`src/rtl/booth_mult_arbiter.sv`:
```
// Round-robin arbiter sharing one Booth multiplier among NUM_REQ clients.
// Latches the winner's operands, sequences ld/ld_PP and guards with a watchdog.
module booth_mult_arbiter #(
  parameter int NUM_REQ       = 4,
  parameter int Width_inputs  = 16,
  parameter int Width_product = 32,
  parameter int TIMEOUT       = 40
) (
  input  logic                            clk,
  input  logic                            reset,
  input  logic [NUM_REQ-1:0]              req,
  input  logic [NUM_REQ*Width_inputs-1:0] req_a,
  input  logic [NUM_REQ*Width_inputs-1:0] req_b,
  output logic [NUM_REQ-1:0]              grant,
  output logic [NUM_REQ-1:0]              resp_valid,
  output logic                            resp_err,
  output logic [Width_product-1:0]        resp_product,
  output logic                            busy,
  output logic [Width_inputs-1:0]         mul_in_A,
  output logic [Width_inputs-1:0]         mul_in_B,
  output logic                            mul_ld,
  output logic                            mul_ld_PP,
  input  logic                            mul_ld_p,
  input  logic [Width_product-1:0]        mul_product
);

  localparam int PW = (NUM_REQ > 1) ? $clog2(NUM_REQ) : 1;
  localparam int WW = (TIMEOUT > 1) ? $clog2(TIMEOUT) : 1;

  typedef enum logic [2:0] {
    IDLE,
    LOAD,
    START,
    WAIT,
    RESP
  } state_t;

  state_t                     state_q, state_d;
  logic [PW-1:0]              ptr_q, ptr_d;
  logic [PW-1:0]              own_q, own_d;
  logic [NUM_REQ-1:0]         grant_q, grant_d;
  logic [Width_inputs-1:0]    op_a_q, op_a_d;
  logic [Width_inputs-1:0]    op_b_q, op_b_d;
  logic [WW-1:0]              wdog_q, wdog_d;
  logic [Width_product-1:0]   prod_q, prod_d;
  logic                       err_q, err_d;

  logic                       found;
  logic [PW-1:0]              win_idx;
  int                         idx;

  // first requester at or after the pointer, wrapping around
  always_comb begin
    found   = 1'b0;
    win_idx = '0;
    idx     = 0;
    for (int i = 0; i < NUM_REQ; i++) begin
      idx = int'(ptr_q) + i;
      if (idx >= NUM_REQ) idx = idx - NUM_REQ;
      if (!found && req[idx]) begin
        found   = 1'b1;
        win_idx = PW'(idx);
      end
    end
  end

  // sequencer next-state and datapath updates
  always_comb begin
    state_d = state_q;
    ptr_d   = ptr_q;
    own_d   = own_q;
    grant_d = grant_q;
    op_a_d  = op_a_q;
    op_b_d  = op_b_q;
    wdog_d  = wdog_q;
    prod_d  = prod_q;
    err_d   = err_q;
    unique case (state_q)
      IDLE: begin
        if (found) begin
          own_d   = win_idx;
          grant_d = '0;
          grant_d[win_idx] = 1'b1;
          op_a_d  = req_a[int'(win_idx)*Width_inputs +: Width_inputs];
          op_b_d  = req_b[int'(win_idx)*Width_inputs +: Width_inputs];
          state_d = LOAD;
        end
      end
      LOAD: begin
        state_d = START;
      end
      START: begin
        wdog_d  = '0;
        state_d = WAIT;
      end
      WAIT: begin
        if (mul_ld_p) begin
          prod_d  = mul_product;
          err_d   = 1'b0;
          state_d = RESP;
        end else if (wdog_q == WW'(TIMEOUT - 1)) begin
          prod_d  = '0;
          err_d   = 1'b1;
          state_d = RESP;
        end else begin
          wdog_d  = wdog_q + WW'(1);
        end
      end
      RESP: begin
        if (own_q == PW'(NUM_REQ - 1)) ptr_d = '0;
        else                           ptr_d = own_q + PW'(1);
        grant_d = '0;
        state_d = IDLE;
      end
      default: begin
        state_d = IDLE;
      end
    endcase
  end

  // state and datapath registers
  always_ff @(posedge clk or negedge reset) begin
    if (!reset) begin
      state_q <= IDLE;
      ptr_q   <= '0;
      own_q   <= '0;
      grant_q <= '0;
      op_a_q  <= '0;
      op_b_q  <= '0;
      wdog_q  <= '0;
      prod_q  <= '0;
      err_q   <= 1'b0;
    end else begin
      state_q <= state_d;
      ptr_q   <= ptr_d;
      own_q   <= own_d;
      grant_q <= grant_d;
      op_a_q  <= op_a_d;
      op_b_q  <= op_b_d;
      wdog_q  <= wdog_d;
      prod_q  <= prod_d;
      err_q   <= err_d;
    end
  end

  assign grant        = grant_q;
  assign resp_valid   = (state_q == RESP) ? grant_q : '0;
  assign resp_err     = err_q;
  assign resp_product = prod_q;
  assign busy         = (state_q != IDLE);
  assign mul_in_A     = op_a_q;
  assign mul_in_B     = op_b_q;
  assign mul_ld       = (state_q == LOAD);
  assign mul_ld_PP    = (state_q == START);

endmodule

```
`config.mk`:
```
export PLATFORM = asap7
export DESIGN_NAME = booth_mult_arbiter
export DESIGN_NICKNAME = d
export VERILOG_FILES = /design/src/rtl/booth_mult_arbiter.sv
export SDC_FILE = /design/constraint.sdc
export NUM_CORES = 1
export LEC_CHECK = 0
export BUFFER_PORTS_ARGS = -buffer_cell BUFx4_ASAP7_75t_R
export CORE_ASPECT_RATIO = 1.4
export CORE_UTILIZATION = 40
export CORNER = TC
export DETAILED_ROUTE_END_ITERATION = 12
export PLACE_DENSITY = 0.77
export SYNTH_ARGS = -nofsm -noshare
export SYNTH_HDL_FRONTEND = slang
export SYNTH_SLANG_ARGS = --single-unit
```
`constraint.sdc`:
```
# times in ps, capacitances in fF
create_clock -name clk -period 321 [get_ports clk]
set_input_delay 32.1 -clock clk [delete_from_list [all_inputs] [get_ports clk]]
set_output_delay 32.1 -clock clk [all_outputs]
set_load 1 [all_outputs]
```
* Word-level counts from Yosys, hierarchy flattened
Index checks and enable logic that the tools add are counted.
** Cells by class
- Reductions and logical operators :: 17
- Multiplexer cells :: 41
- $add $sub $neg :: 9
- Shifts and indexed selects :: 2
- Magnitude comparators :: 10
- Eq/ne operators :: 10
** Operator list (number)
- 2-to-1 mux 32 bit :: 6
- < comparator 32 x 4 -> 1 bit (second input constant) :: 4
- indexed part select 64 x 7 -> 16 bit :: 2
- 2-to-1 mux 1 bit :: 15
- 2-to-1 mux 6 bit :: 2
- case mux 3 bit (4 select lines) :: 1
- case mux 6 bit (2 select lines) :: 1
- subtractor 3 x 3 -> 4 bit (second input constant) :: 3
- 2-to-1 mux 2 bit :: 5
- greater-or-equal comparator 3 bit (second input constant) :: 3
- 2-to-1 mux 3 bit :: 3
- binary-select mux 1 bit (select 2 bit) :: 4
- 2-to-1 mux 4 bit :: 2
- case mux 4 bit (2 select lines) :: 1
- AND reduction 2 bit :: 4
- adder 2 x 2 -> 3 bit (second input constant) :: 2
- adder 6 x 1 -> 6 bit (second input constant) :: 1
- == test 3 x 2 -> 1 bit (second input constant) :: 2
- == test 6 bit (second input constant) :: 1
- != test 2 bit (second input constant) :: 3
- nonzero test 2 bit :: 3
- logical AND 1 bit :: 4
- subtractor 2 x 3 -> 4 bit (second input constant) :: 1
- adder 2 x 1 -> 3 bit (second input constant) :: 1
- 13 further kinds :: 15
** Word-level totals
- Logic and storage cells :: 98
- Output and inout bits :: 76
- Input bits :: 167
- Register bits after elaboration :: 82

* Longest topological paths before layout
Gate-level depths: netlist (run 1).
- Depth in word-level cells :: 21
- Depth in mapped cells :: 8

* Worst setup path before layout (run 1)
OpenSTA, ideal clock, no wires.
- Kind :: flip-flop to flip-flop
- Start point :: reg ptr_q[1]
- End point :: reg op_a_q[15] (netlist: mul_in_A[15])
- Arrival :: 274.8 ps
- Stages on the path, launching flop included :: 8
- Period minus slack after synthesis :: 283.3 ps
- Path slack :: 37.7 ps
- Path through :: DFFASRHQNx1 > BUFx3 > AO21x2 > BUFx6f > BUFx6f > AO222x2 > OA211x2 > OR4x1
** Between the ends
- Cells in the longest elaborated chain, start to end :: 16
- Elaborated cells between the ends (all ways) :: 43
- Classes of those cells :: 7 x add/sub; 4 x order compare; 1 x shift; 24 x mux; 7 x reduce/logical
** Ends and longest elaborated chain
- start: declaration :: RTL line 39 : logic [PW-1:0] ptr_q, ptr_d;
- start signal: assignment :: RTL line 135 : ptr_q <= ptr_d;
- branches (longest 16 deep; another with subtractor 3 x 3 -> 4 bit)
- end signal: assignment :: RTL line 138 : op_a_q <= op_a_d;
- end: declaration :: RTL line 42 : logic [Width_inputs-1:0] op_a_q, op_a_d;
Parallel ways; which one is timed is not known. The select of a mux whose other input is x is not followed.
A chain may end at the register's enable or synchronous reset.

* Worst setup path after layout (run 1)
- Start point :: reg ptr_q[0]
- End point :: reg op_b_q[5] (netlist: mul_in_B[5])
** Between the ends
- Cells in the longest elaborated chain, start to end :: 16
- Elaborated cells between the ends (all ways) :: 43
- Classes of those cells :: 7 x add/sub; 4 x order compare; 1 x shift; 24 x mux; 7 x reduce/logical
** Ends and longest elaborated chain
- branches (longest 16 deep; another with subtractor 3 x 3 -> 4 bit)
- end signal: assignment :: RTL line 139 : op_b_q <= op_b_d;
- end: declaration :: RTL line 43 : logic [Width_inputs-1:0] op_b_q, op_b_d;
Parallel ways; which one is timed is not known. The select of a mux whose other input is x is not followed.

==> reports/results.md, run 1 <==
| Quantity | Value | Unit |
| --- | --- | --- |
| Violated checks | hold timing | - |
| Wire length reported by the detailed router | 2.58 | mm |
| Final routed wire length divided by cell count | 2.29 | um |
| Final-report setup violation count | 0 | - |
| Nets | 1,160 | - |
| Post-synthesis average cell area | 0.135 | sq um |
| Buffer type at the clock tree root | BUFx4_ASAP7_75t_R | - |
| Count of pins over their slew limit | 0 | - |
| All-Layer GR Usage | 0.106 | - |
| Buffers on Ports | 242 | - |
| Post-detailed-placement half-perimeter wirelength | 1.95 | mm |
| Via count of the first global-routing pass | 7,585 | - |
| Fill cell instance count of the final layout | 1,137 | - |
| Worst-path clk slew | 27 | ps |
| Slowest CP cell | DFFASRHQNx1_ASAP7_75t_R | - |
| List of cells traversed by the critical path | BUFx3 -> INVx1 -> BUFx3 -> OA211x2 -> OA211x2 -> OR4x1 | - |
| Leak Pwr | 0.0957 | uW |
| Buffer levels on the longest clock path | 2 | - |
| Area growth from synthesis to layout | 37.7 | % |
| Share of post-route cells with drive strength above 1 | 0.536 | - |
| Reg2Reg Setup Slack | 8 | ps |
| Crit Reg-Reg Endpoint | mul_in_B[5] | - |
| Overall die height | 19.8 | um |
| Total iterations of the first detailed-routing run | 4 | - |
| Floorplan core area | 222 | sq um |
| Die Area | 291 | sq um |
| Clk sink count | 82 | - |
| I/O pin total | 243 | - |
| Sum of internal, switching and leakage power | 2050 | uW |
| Count of different cell masters after synthesis | 34 | - |
| Number of buffers inserted during clock tree synthesis | 9 | - |
| Pwr/cell area | 16,500 | nW/um^2 |
| Placement Rows | 65 | - |
| Post-synthesis sequential area ratio | 0.344 | - |
| Clock tree from TritonCTS | done | - |
| Arrival time reported for the critical path endpoint | 372 | ps |
| Slew @ Worst Pin | 228 | ps |
| First-pass GRT wire length | 3.92 | mm |
| Clock latency of the later-clocked register in the worst-skew pair | 65 | ps |
| Sum of negative setup slack | 0 | ps |
| Setup crit start kind | flip-flop | - |
| Maximum fanout along the worst path | 32 | - |
| Grt ovf | 0 | - |
| Setup repair after global routing missed its margin | no | - |
| Synth warnings | 1 | - |
| Antenna Nets Post-Route | 0 | - |
| Maximum operating frequency | 3.19 | GHz |
| Vias | 8,260 | - |
| Detailed-route vias per instance | 7.34 | - |
| Routability congestion estimate | 0.572 | - |
| Worst slew margin relative to its limit | 0.287 | - |
| WP data required | 380 | ps |
| Worst reg-to-reg path cell count | 6 | - |
| Crit path kind | flip-flop to flip-flop | - |
| Post-synthesis sequential element count | 82 | - |
| Worst min-delay path category | input pin to async pin | - |
| CP Capture Type | flip-flop | - |
| Starting density of the core | 0.408 | - |
| Post-synth design cell area | 90.5 | sq um |
| Remaining DRCs | 0 | - |
| Reg-to-Reg Start | ptr_q[0] | - |
| Worst stage delay on the critical path | 76 | ps |
| Maximum VDD drop | 5.22 | mV |
| Min Clock Period, post-route | 313 | ps |
| Max-cap violations | 0 | - |
| Starting DRC count in detailed routing | 273 | - |
| Mapped Cells | 669 | - |
| Worst setup skew after layout | 5.40 | ps |
| Final Hold Fails | 2 | - |
| Die outline width | 14.7 | um |
| Antenna diode count | 0 | - |
| Post-route clock period utilization | 0.976 | - |
| Count of H-tree levels built during CTS | 3 | - |
| Maximum number of pins on one net before global-route repair | 83 | - |
| Worst Hold Slack | -0.664 | ps |
| Result of the run | finished, violations left | - |
[worst max-delay path: cells and delay by family, from the launching register on]
| family | cells | cell delay (ps) |
|---|---|---|
| flops | 1 | 76 |
| simple gates | 1 | 38 |
| compound gates | 2 | 75 |
| buf+inv | 3 | 109 |
[sequential cells by signal (all words and copies together) (netlist names)]
register,cells
resp_product,32
mul_in_A,16
mul_in_B,16
wdog_q,6
grant,4
state_q,3
own_q,2
ptr_q,2
resp_err,1
[layer usage]
| metal | routed length [um] | track usage |
|---|---|---|
| M2 | 845 | 0.228 |
| M4 | 311 | 0.0305 |
| M7 | 0 | 0 |
| M3 | 1260 | 0.216 |
| M5 | 160 | 0.0408 |
| M6 | 0 | 0 |
[stage by stage]
| step | cell area [sq um] | cells | setup WS (ps) | utilization |
|---|---|---|---|---|
| 2_1_floorplan | 94.0 | 750 | 37.7 | - |
| 3_3_place_gp | 120 | 1079 | 6.63 | 0.543 |
| 3_5_place_dp | 120 | 1079 | 3.60 | 0.543 |
| 4_1_cts | 124 | 1126 | 2.80 | 0.561 |
| 5_1_grt | 125 | 1126 | 0.531 | 0.562 |
| 6_report | 125 | 1126 | 7.86 | 0.562 |
[cell usage after synthesis (all sizes together)]
library cell | instances | area [sq um]
INV | 84 | 3.72
DFFASRHQN | 82 | 31.1
BUF | 78 | 5.96
OA211 | 67 | 7.81
AND2 | 65 | 5.69
AND4 | 65 | 6.63
NOR2 | 40 | 3.50
AO32 | 36 | 4.20
OA31 | 35 | 7.65
OR4 | 34 | 3.47
AO222 | 29 | 5.07
AND3 | 11 | 0.977
AO21 | 11 | 0.977
NAND2 | 6 | 0.525
OA21 | 5 | 0.510
OR3 | 4 | 0.350
AOI21 | 2 | 0.233
OAI21 | 2 | 0.233
OR2 | 2 | 0.175
XOR2 | 2 | 0.321
AO221 | 1 | 0.146
AO31 | 1 | 0.233
AOI211 | 1 | 0.175
AOI221 | 1 | 0.204
AOI22 | 1 | 0.146
OA22 | 1 | 0.146
OR5 | 1 | 0.117
TIEHI | 1 | 0.0437
XNOR2 | 1 | 0.160
[layout make-up]
cell class	count	area [sq um]	share of cell area
Multi-Input combinational cell	425	49.9	0.400
Sequential cell	82	31.1	0.249
Timing Repair Buffer	309	30.9	0.248
Tap cell	130	3.79	0.0304
Inverter	84	3.72	0.0298
Tie cell	82	3.59	0.0288
Clock buffer	13	1.57	0.0126
Clock inverter	1	0.0875	0.000702
[worst max-delay path by stage]
stage	slack, ps	depth (start not counted)	start	endpoint
2_1_floorplan	38	7	ptr_q[1]	mul_in_A[15]
3_3_place_gp	7	5	ptr_q[1]	mul_in_B[4]
3_5_place_dp	4	5	ptr_q[1]	mul_in_B[4]
4_1_cts	3	6	ptr_q[1]	mul_in_A[9]
5_1_grt	0.5	6	ptr_q[1]	mul_in_B[9]
6_report	8	6	ptr_q[0]	mul_in_B[5]
[cells in the final DEF, fill, tap and decap left out, drive strengths merged, types with 2 or more instances in the layout]
cell type  Yosys  layout
OA31          35      35
OAI21          2       3
NAND2          6       6
OA211         67      67
AO32          36      36
OA21           5       5
BUF           78     322
OR4           34      34
AND4          65      65
OR2            2       2
AOI21          2       2
OR3            4       4
NOR2          40      40
AO222         29      29
INV           84      85
DFFASRHQN     82      82
AND2          65      65
AO21          11      11
XOR2           2       2
AND3          11      11
TIEHI          1      82
[report_power, final]
part,switching (uW),internal (uW)
clock network,100,91.4
registers,83.0,487
logic,613,677
[what timing repair did]
item / 4_1_cts / 5_1_grt
pin swaps: 1 / 0
hold endpoints to repair: 32 / 0
endpoints found under the setup margin: 16 / 26
gates cloned: 1 / 0
gates resized for setup: 0 / 2
hold buffers: 32 / 0
setup buffers: 0 / 0
[logic make-up (layout without fill, tap and decap cells)]
group	count (synthesis)	count (layout)	share of synthesized area
buf+inv	162	407	0.107
compound gates	193	194	0.307
xor+xnor	3	3	0.00532
other cells	1	82	0.000483
simple gates	228	228	0.237
flops	82	82	0.344
Power figures use the tool's default switching activity.
==> run 2: changes to the inputs <==
--- a/config.mk
+++ b/config.mk
@@ -6,11 +6,15 @@
 export NUM_CORES = 1
 export LEC_CHECK = 0
 export BUFFER_PORTS_ARGS = -buffer_cell BUFx4_ASAP7_75t_R
+export CELL_PAD_IN_SITES_DETAIL_PLACEMENT = 1
+export CELL_PAD_IN_SITES_GLOBAL_PLACEMENT = 1
 export CORE_ASPECT_RATIO = 1.4
 export CORE_UTILIZATION = 40
 export CORNER = TC
 export DETAILED_ROUTE_END_ITERATION = 12
-export PLACE_DENSITY = 0.77
+export GPL_ROUTABILITY_DRIVEN = 1
+export PLACE_DENSITY = 0.92
+export SETUP_SLACK_MARGIN = 20.0
 export SYNTH_ARGS = -nofsm -noshare
 export SYNTH_HDL_FRONTEND = slang
 export SYNTH_SLANG_ARGS = --single-unit
==> run 2 against run 1 <==
The run now ends clean. Largest cell class unchanged. Register-to-register slack better by 3 ps. Count of clock-buffer cells in the layout decreased by 2. Via count is 5.5% higher.
==> reports/results.md, run 2 (synthesis gave the netlist of run 1 again) <==
| Quantity | Value | Unit |
| --- | --- | --- |
| Post-Place Worst Slack | 5.77 | ps |
| Clock tree from TritonCTS | done | - |
| Buffer type at the clock tree root | BUFx4_ASAP7_75t_R | - |
| Routability congestion estimate | 0.583 | - |
| Count of pins over their slew limit | 0 | - |
| Final routed wire length divided by cell count | 2.68 | um |
| Critical path's most frequent cell | BUFx6f_ASAP7_75t_R | - |
| Vias | 8,713 | - |
| Nets | 1,182 | - |
| Number of buffers inserted during clock tree synthesis | 9 | - |
| Share of post-route cells with drive strength above 1 | 0.553 | - |
| Pwr/cell area | 16,900 | nW/um^2 |
| Arrival time reported for the critical path endpoint | 368 | ps |
| Antenna Nets Post-Route | 0 | - |
| Via count of the first global-routing pass | 8,206 | - |
| Worst slew margin relative to its limit | 0.293 | - |
| Slew @ Worst Pin | 226 | ps |
| Worst min-delay path category | input pin to async pin | - |
| Final-report setup violation count | 0 | - |
| Starting density of the core | 0.408 | - |
| Antenna diode count | 0 | - |
| Worst setup skew after layout | 6.29 | ps |
| All-Layer GR Usage | 0.123 | - |
| Detailed-route vias per instance | 7.58 | - |
| Buffer levels on the longest clock path | 2 | - |
| Maximum number of pins on one net before global-route repair | 83 | - |
| Clk sink count | 82 | - |
| Area growth from synthesis to layout | 40.8 | % |
| Placement Rows | 65 | - |
| Setup crit start kind | flip-flop | - |
| Die Area | 291 | sq um |
| WP data required | 379 | ps |
| CP Capture Type | flip-flop | - |
| Slowest CP cell | DFFASRHQNx1_ASAP7_75t_R | - |
| Sum of internal, switching and leakage power | 2150 | uW |
| Worst-path clk slew | 30 | ps |
| Leak Pwr | 0.0997 | uW |
| Most frequent cells in the layout | BUFx4_ASAP7_75t_R, INVx1_ASAP7_75t_R, DFFASRHQNx1_ASAP7_75t_R, TIEHIx1_ASAP7_75t_R, OA211x2_ASAP7_75t_R | - |
| Worst stage delay on the critical path | 70 | ps |
| Post-route clock period utilization | 0.965 | - |
| First-pass GRT wire length | 4.49 | mm |
| Sum of negative setup slack | 0 | ps |
| Grt ovf | 0 | - |
| Maximum VDD drop | 5.57 | mV |
| Number of flip-flops under the largest register name | 32 | - |
| Top cell family by delay on the critical path | compound AO/OA/AOI/OAI gates | - |
| Post-detailed-placement half-perimeter wirelength | 2.24 | mm |
| Count of H-tree levels built during CTS | 3 | - |
| Total iterations of the first detailed-routing run | 4 | - |
| List of cells traversed by the critical path | BUFx6f -> AND2x4 -> AO21x2 -> AO221x2 -> BUFx6f -> AND4x1 -> OR4x1 | - |
| Floorplan core area | 222 | sq um |
| Reg2Reg Setup Slack | 11 | ps |
| Remaining DRCs | 0 | - |
| Final Hold Fails | 0 | - |
| Buffers on Ports | 242 | - |
| Overall die height | 19.8 | um |
| Final setup margin | 11.3 | ps |
| Most common cell after layout, fill and taps aside | BUFx4_ASAP7_75t_R | - |
| Min Clock Period, post-route | 310 | ps |
| Result of the run | finished, final reports clean | - |
| Wire length reported by the detailed router | 3.08 | mm |
| Crit path kind | flip-flop to flip-flop | - |
| Max-cap violations | 0 | - |
| I/O pin total | 243 | - |
| Clock latency of the later-clocked register in the worst-skew pair | 66 | ps |
| Setup repair after global routing missed its margin | yes | - |
| Die outline width | 14.7 | um |
| Worst Hold Slack | 8.27 | ps |
| Crit path buffers/inverters | 2 | - |
| Starting DRC count in detailed routing | 265 | - |
| Maximum fanout along the worst path | 17 | - |
| Maximum operating frequency | 3.23 | GHz |
## run 2: cell count changes in the layout (fill, tap and decap cells not counted), moves of 2 or more
cell | before | now
BUFx4f_ASAP7_75t_R | 1 | 3
BUFx3_ASAP7_75t_R | 22 | 32
BUFx6f_ASAP7_75t_R | 11 | 15
BUFx2_ASAP7_75t_R | 33 | 35
AO21x2_ASAP7_75t_R | 1 | 3
INVx3_ASAP7_75t_R | 0 | 3
## run 2: final cells by class
type	instances	area, sq um
clock buffers	11	1.20
clock inverters	4	0.321
fillers	1593	94.3
inverters	84	3.73
multi-input cells	425	50.0
flip-flops and latches	82	31.1
well taps	130	3.79
tie cells	82	3.59
repair buffers	331	33.7
## run 2: per-stage QoR
stage	cells	utilization	area [sq um]
after floorplan	750	-	94.0
after global placement	1084	0.545	121
after detailed placement	1084	0.545	121
after CTS	1141	0.568	126
after global routing	1149	0.575	127
final	1149	0.575	127
## run 2: worst paths after layout
check                           depth (start not counted)             from                to
worst min register to register                          1         resp_err          resp_err
worst max register to register                          7         ptr_q[1]       mul_in_A[7]
max in group asynchronous                               2            reset  resp_product[20]
worst max-delay path                                    7         ptr_q[1]       mul_in_A[7]
min in group clk                                        3  mul_product[15]  resp_product[15]
worst min-delay path                                    2            reset          grant[0]
## run 2: routing by layer
layer,vias up,routed length [um],global-route usage
M7,-,0,0
M4,147,337,0.0296
M6,0,0,0
M2,4686,957,0.245
M1,3136,-,-
M3,744,1610,0.276
M5,0,173,0.0426
## run 2: worst reg2reg max path, stage delays in order (launching register included)
cell                     delay (ps)
DFFASRHQNx1_ASAP7_75t_R          70
BUFx6f_ASAP7_75t_R               27
AND2x4_ASAP7_75t_R               20
AO21x2_ASAP7_75t_R               40
AO221x2_ASAP7_75t_R              55
BUFx6f_ASAP7_75t_R               32
AND4x1_ASAP7_75t_R               25
OR4x1_ASAP7_75t_R                33
## run 2: timing repair
item	CTS	global route
endpoints found under the setup margin	33	31
hold endpoints to repair	32	1
hold buffers	32	1
resized for setup	9	19
pin swaps	2	6
cloned	3	4
setup buffers	7	3
## run 2: where the power goes
group | switching [uW] | internal, uW
Sequential | 85.5 | 486
Combinational | 658 | 742
Clock | 108 | 72.4
Total | 851 | 1300
==> run 3: changes to the inputs <==
--- a/config.mk
+++ b/config.mk
@@ -13,7 +13,8 @@
 export CORNER = TC
 export DETAILED_ROUTE_END_ITERATION = 12
 export GPL_ROUTABILITY_DRIVEN = 1
-export PLACE_DENSITY = 0.92
+export GPL_TIMING_DRIVEN = 0
+export PLACE_DENSITY_LB_ADDON = 0.05
 export SETUP_SLACK_MARGIN = 20.0
 export SYNTH_ARGS = -nofsm -noshare
 export SYNTH_HDL_FRONTEND = slang
==> constraint.sdc (replaced) <==
# times in ps, capacitances in fF
create_clock -name clk -period 321 [get_ports clk]
set_input_delay 32.1 -clock clk [delete_from_list [all_inputs] [get_ports clk]]
set_output_delay 32.1 -clock clk [all_outputs]
set_load 2 [all_outputs]
==> run 3 against run 2 <==
The flow now finishes with violations (hold timing). Combinational power increased by 3%. Clock power increased by 15%. Via count decreased by 3.2%. Critical path type unchanged. Flip-flop and latch count unchanged. Largest cell class unchanged. Routed wire length decreased by 6.7%. Die area unchanged. Maximum frequency increased by 3.2%.
==> reports/results.md, run 3 (synthesis gave the netlist of run 1 again) <==
| Quantity | Value | Unit |
| --- | --- | --- |
| Setup crit start kind | flip-flop | - |
| Design internal power | 1330 | uW |
| Buffers on Ports | 240 | - |
| Part of the total power dissipated in the clock network | 0.093 | - |
| Setup repair after global routing missed its margin | yes | - |
| Worst min-delay path category | input pin to async pin | - |
| First-pass GRT wire length | 4.29 | mm |
| Clock tree from TritonCTS | done | - |
| Slowest CP cell | DFFASRHQNx1_ASAP7_75t_R | - |
| Detailed-route vias per instance | 7.11 | - |
| Post-detailed-placement half-perimeter wirelength | 2.25 | mm |
| Nets | 1,218 | - |
| Most frequent cells in the layout | BUFx4_ASAP7_75t_R, BUFx2_ASAP7_75t_R, INVx1_ASAP7_75t_R, DFFASRHQNx1_ASAP7_75t_R, TIEHIx1_ASAP7_75t_R | - |
| Worst stage delay on the critical path | 75 | ps |
| Switching Fraction | 0.401 | - |
| CP Capture Type | flip-flop | - |
| Crit path kind | flip-flop to flip-flop | - |
| Switching Power | 891 | uW |
| Max-cap violations | 0 | - |
| Maximum fanout along the worst path | 10 | - |
| Starting density of the core | 0.408 | - |
| Worst slew margin relative to its limit | 0.103 | - |
| Critical path origin | ptr_q[1] | - |
| Grt ovf | 0 | - |
| Die Area | 291 | sq um |
| Buffer levels on the longest clock path | 2 | - |
| Antenna diode count | 0 | - |
| Clock latency of the later-clocked register in the worst-skew pair | 65 | ps |
| List of cells traversed by the critical path | BUFx6f -> AO21x2 -> BUFx6f -> BUFx6f -> AO222x2 -> OA211x2 -> OR4x1 | - |
| Pwr/cell area | 17,200 | nW/um^2 |
| Area growth from synthesis to layout | 42.9 | % |
| Routability congestion estimate | 0.578 | - |
| Maximum operating frequency | 3.33 | GHz |
| Slew @ Worst Pin | 287 | ps |
| Count of H-tree levels built during CTS | 3 | - |
| Leak Pwr | 0.101 | uW |
| Sequential share of power | 0.256 | - |
| Violated checks | hold timing | - |
| Count of pins over their slew limit | 0 | - |
| Remaining DRCs | 0 | - |
| Reg-to-Reg Start | ptr_q[1] | - |
| Worst Hold Slack | -4.55 | ps |
| Total iterations of the first detailed-routing run | 4 | - |
| Sum of negative setup slack | 0 | ps |
| Die outline width | 14.7 | um |
| Crit path buffers/inverters | 3 | - |
| I/O pin total | 243 | - |
| Overall die height | 19.8 | um |
| Top cell family by delay on the critical path | compound AO/OA/AOI/OAI gates | - |
| Arrival time reported for the critical path endpoint | 359 | ps |
| WP data required | 380 | ps |
| Maximum VDD drop | 4.01 | mV |
| Final routed wire length divided by cell count | 2.42 | um |
| Critical path's most frequent cell | BUFx6f_ASAP7_75t_R | - |
| Buffer type at the clock tree root | BUFx4_ASAP7_75t_R | - |
| Clk sink count | 82 | - |
| Part of the power in combinational logic | 0.650 | - |
| Worst-path clk slew | 26 | ps |
| Placement Rows | 65 | - |
| Post-route clock period utilization | 0.935 | - |
| All-Layer GR Usage | 0.117 | - |
| Number of flip-flops under the largest register name | 32 | - |
| Final Hold Fails | 2 | - |
| Maximum number of pins on one net before global-route repair | 83 | - |
| Antenna Nets Post-Route | 0 | - |
| Result of the run | finished, violations left | - |
| Worst setup skew after layout | 4.58 | ps |
| Vias | 8,438 | - |
| Wire length reported by the detailed router | 2.87 | mm |
| Number of buffers inserted during clock tree synthesis | 9 | - |
| Most common cell after layout, fill and taps aside | BUFx4_ASAP7_75t_R | - |
| Min Clock Period, post-route | 300 | ps |
| Final-report setup violation count | 0 | - |
| Via count of the first global-routing pass | 8,238 | - |
| Floorplan core area | 222 | sq um |
| Share of post-route cells with drive strength above 1 | 0.568 | - |
| Starting DRC count in detailed routing | 180 | - |
run 3: cell count changes in the layout (fill, tap and decap cells not counted), moves of 2 or more:
cell                change
BUFx6f_ASAP7_75t_R      -3
BUFx4_ASAP7_75t_R       -2
BUFx3_ASAP7_75t_R       -4
BUFx4f_ASAP7_75t_R      +2
BUFx2_ASAP7_75t_R      +48
run 3: routing by layer:
| layer | up-vias | wire length [um] | GRT usage |
|---|---|---|---|
| M3 | 529 | 1500 | 0.259 |
| M5 | 0 | 179 | 0.0470 |
| M4 | 158 | 251 | 0.0266 |
| M1 | 3207 | - | - |
| M6 | 0 | 0 | 0 |
| M2 | 4544 | 939 | 0.233 |
| M7 | - | 0 | 0 |
run 3: timing repair:
| item | in CTS | in global routing |
|---|---|---|
| hold endpoints to repair | 32 | 11 |
| gates cloned | 0 | 3 |
| setup endpoints to repair | 64 | 35 |
| pin swaps | 2 | 31 |
| resized for setup | 15 | 32 |
| setup buffers | 6 | 7 |
| hold buffers | 32 | 2 |
run 3: power groups by stage:
stage	Clock, uW	Combinational [uW]	Sequential (uW)
global route	217	1500	577
detailed placement	0	1370	578
CTS	209	1410	570
finish	207	1440	569
floorplan	0	949	567
global placement	0	1360	575
run 3: metrics by stage:
step	instance area, sq um	setup WS (ps)	utilization	cells	power (uW)
floorplan	94.0	37.7	-	750	1520
global route	129	14.9	0.583	1186	2300
detailed placement	122	3.16	0.551	1120	1950
CTS	128	18.4	0.575	1174	2190
global placement	122	3.87	0.551	1120	1940
finish	129	20.9	0.583	1186	2220
run 3: cell type report:
class	instances	area (sq um)
Fill cell	1700	92.5
Buffer	78	6.85
Clock inverter	3	0.219
Inverter	84	3.73
Timing Repair Buffer	290	28.5
Clock buffer	13	1.68
Multi-Input combinational cell	424	49.8
Tap cell	130	3.79
Sequential cell	82	31.1
Tie cell	82	3.59
run 3: path summary, 6_finish.rpt:
kind	endpoint	slack (ps)	cells after the start
worst min register to register	resp_err	60	1
worst max register to register	mul_in_B[15]	21	7
max in group asynchronous	mul_in_B[3]	233	2
min in group clk	resp_product[20]	12	3
worst max-delay path	mul_in_B[15]	21	7
worst min-delay path	resp_product[16]	-5	2
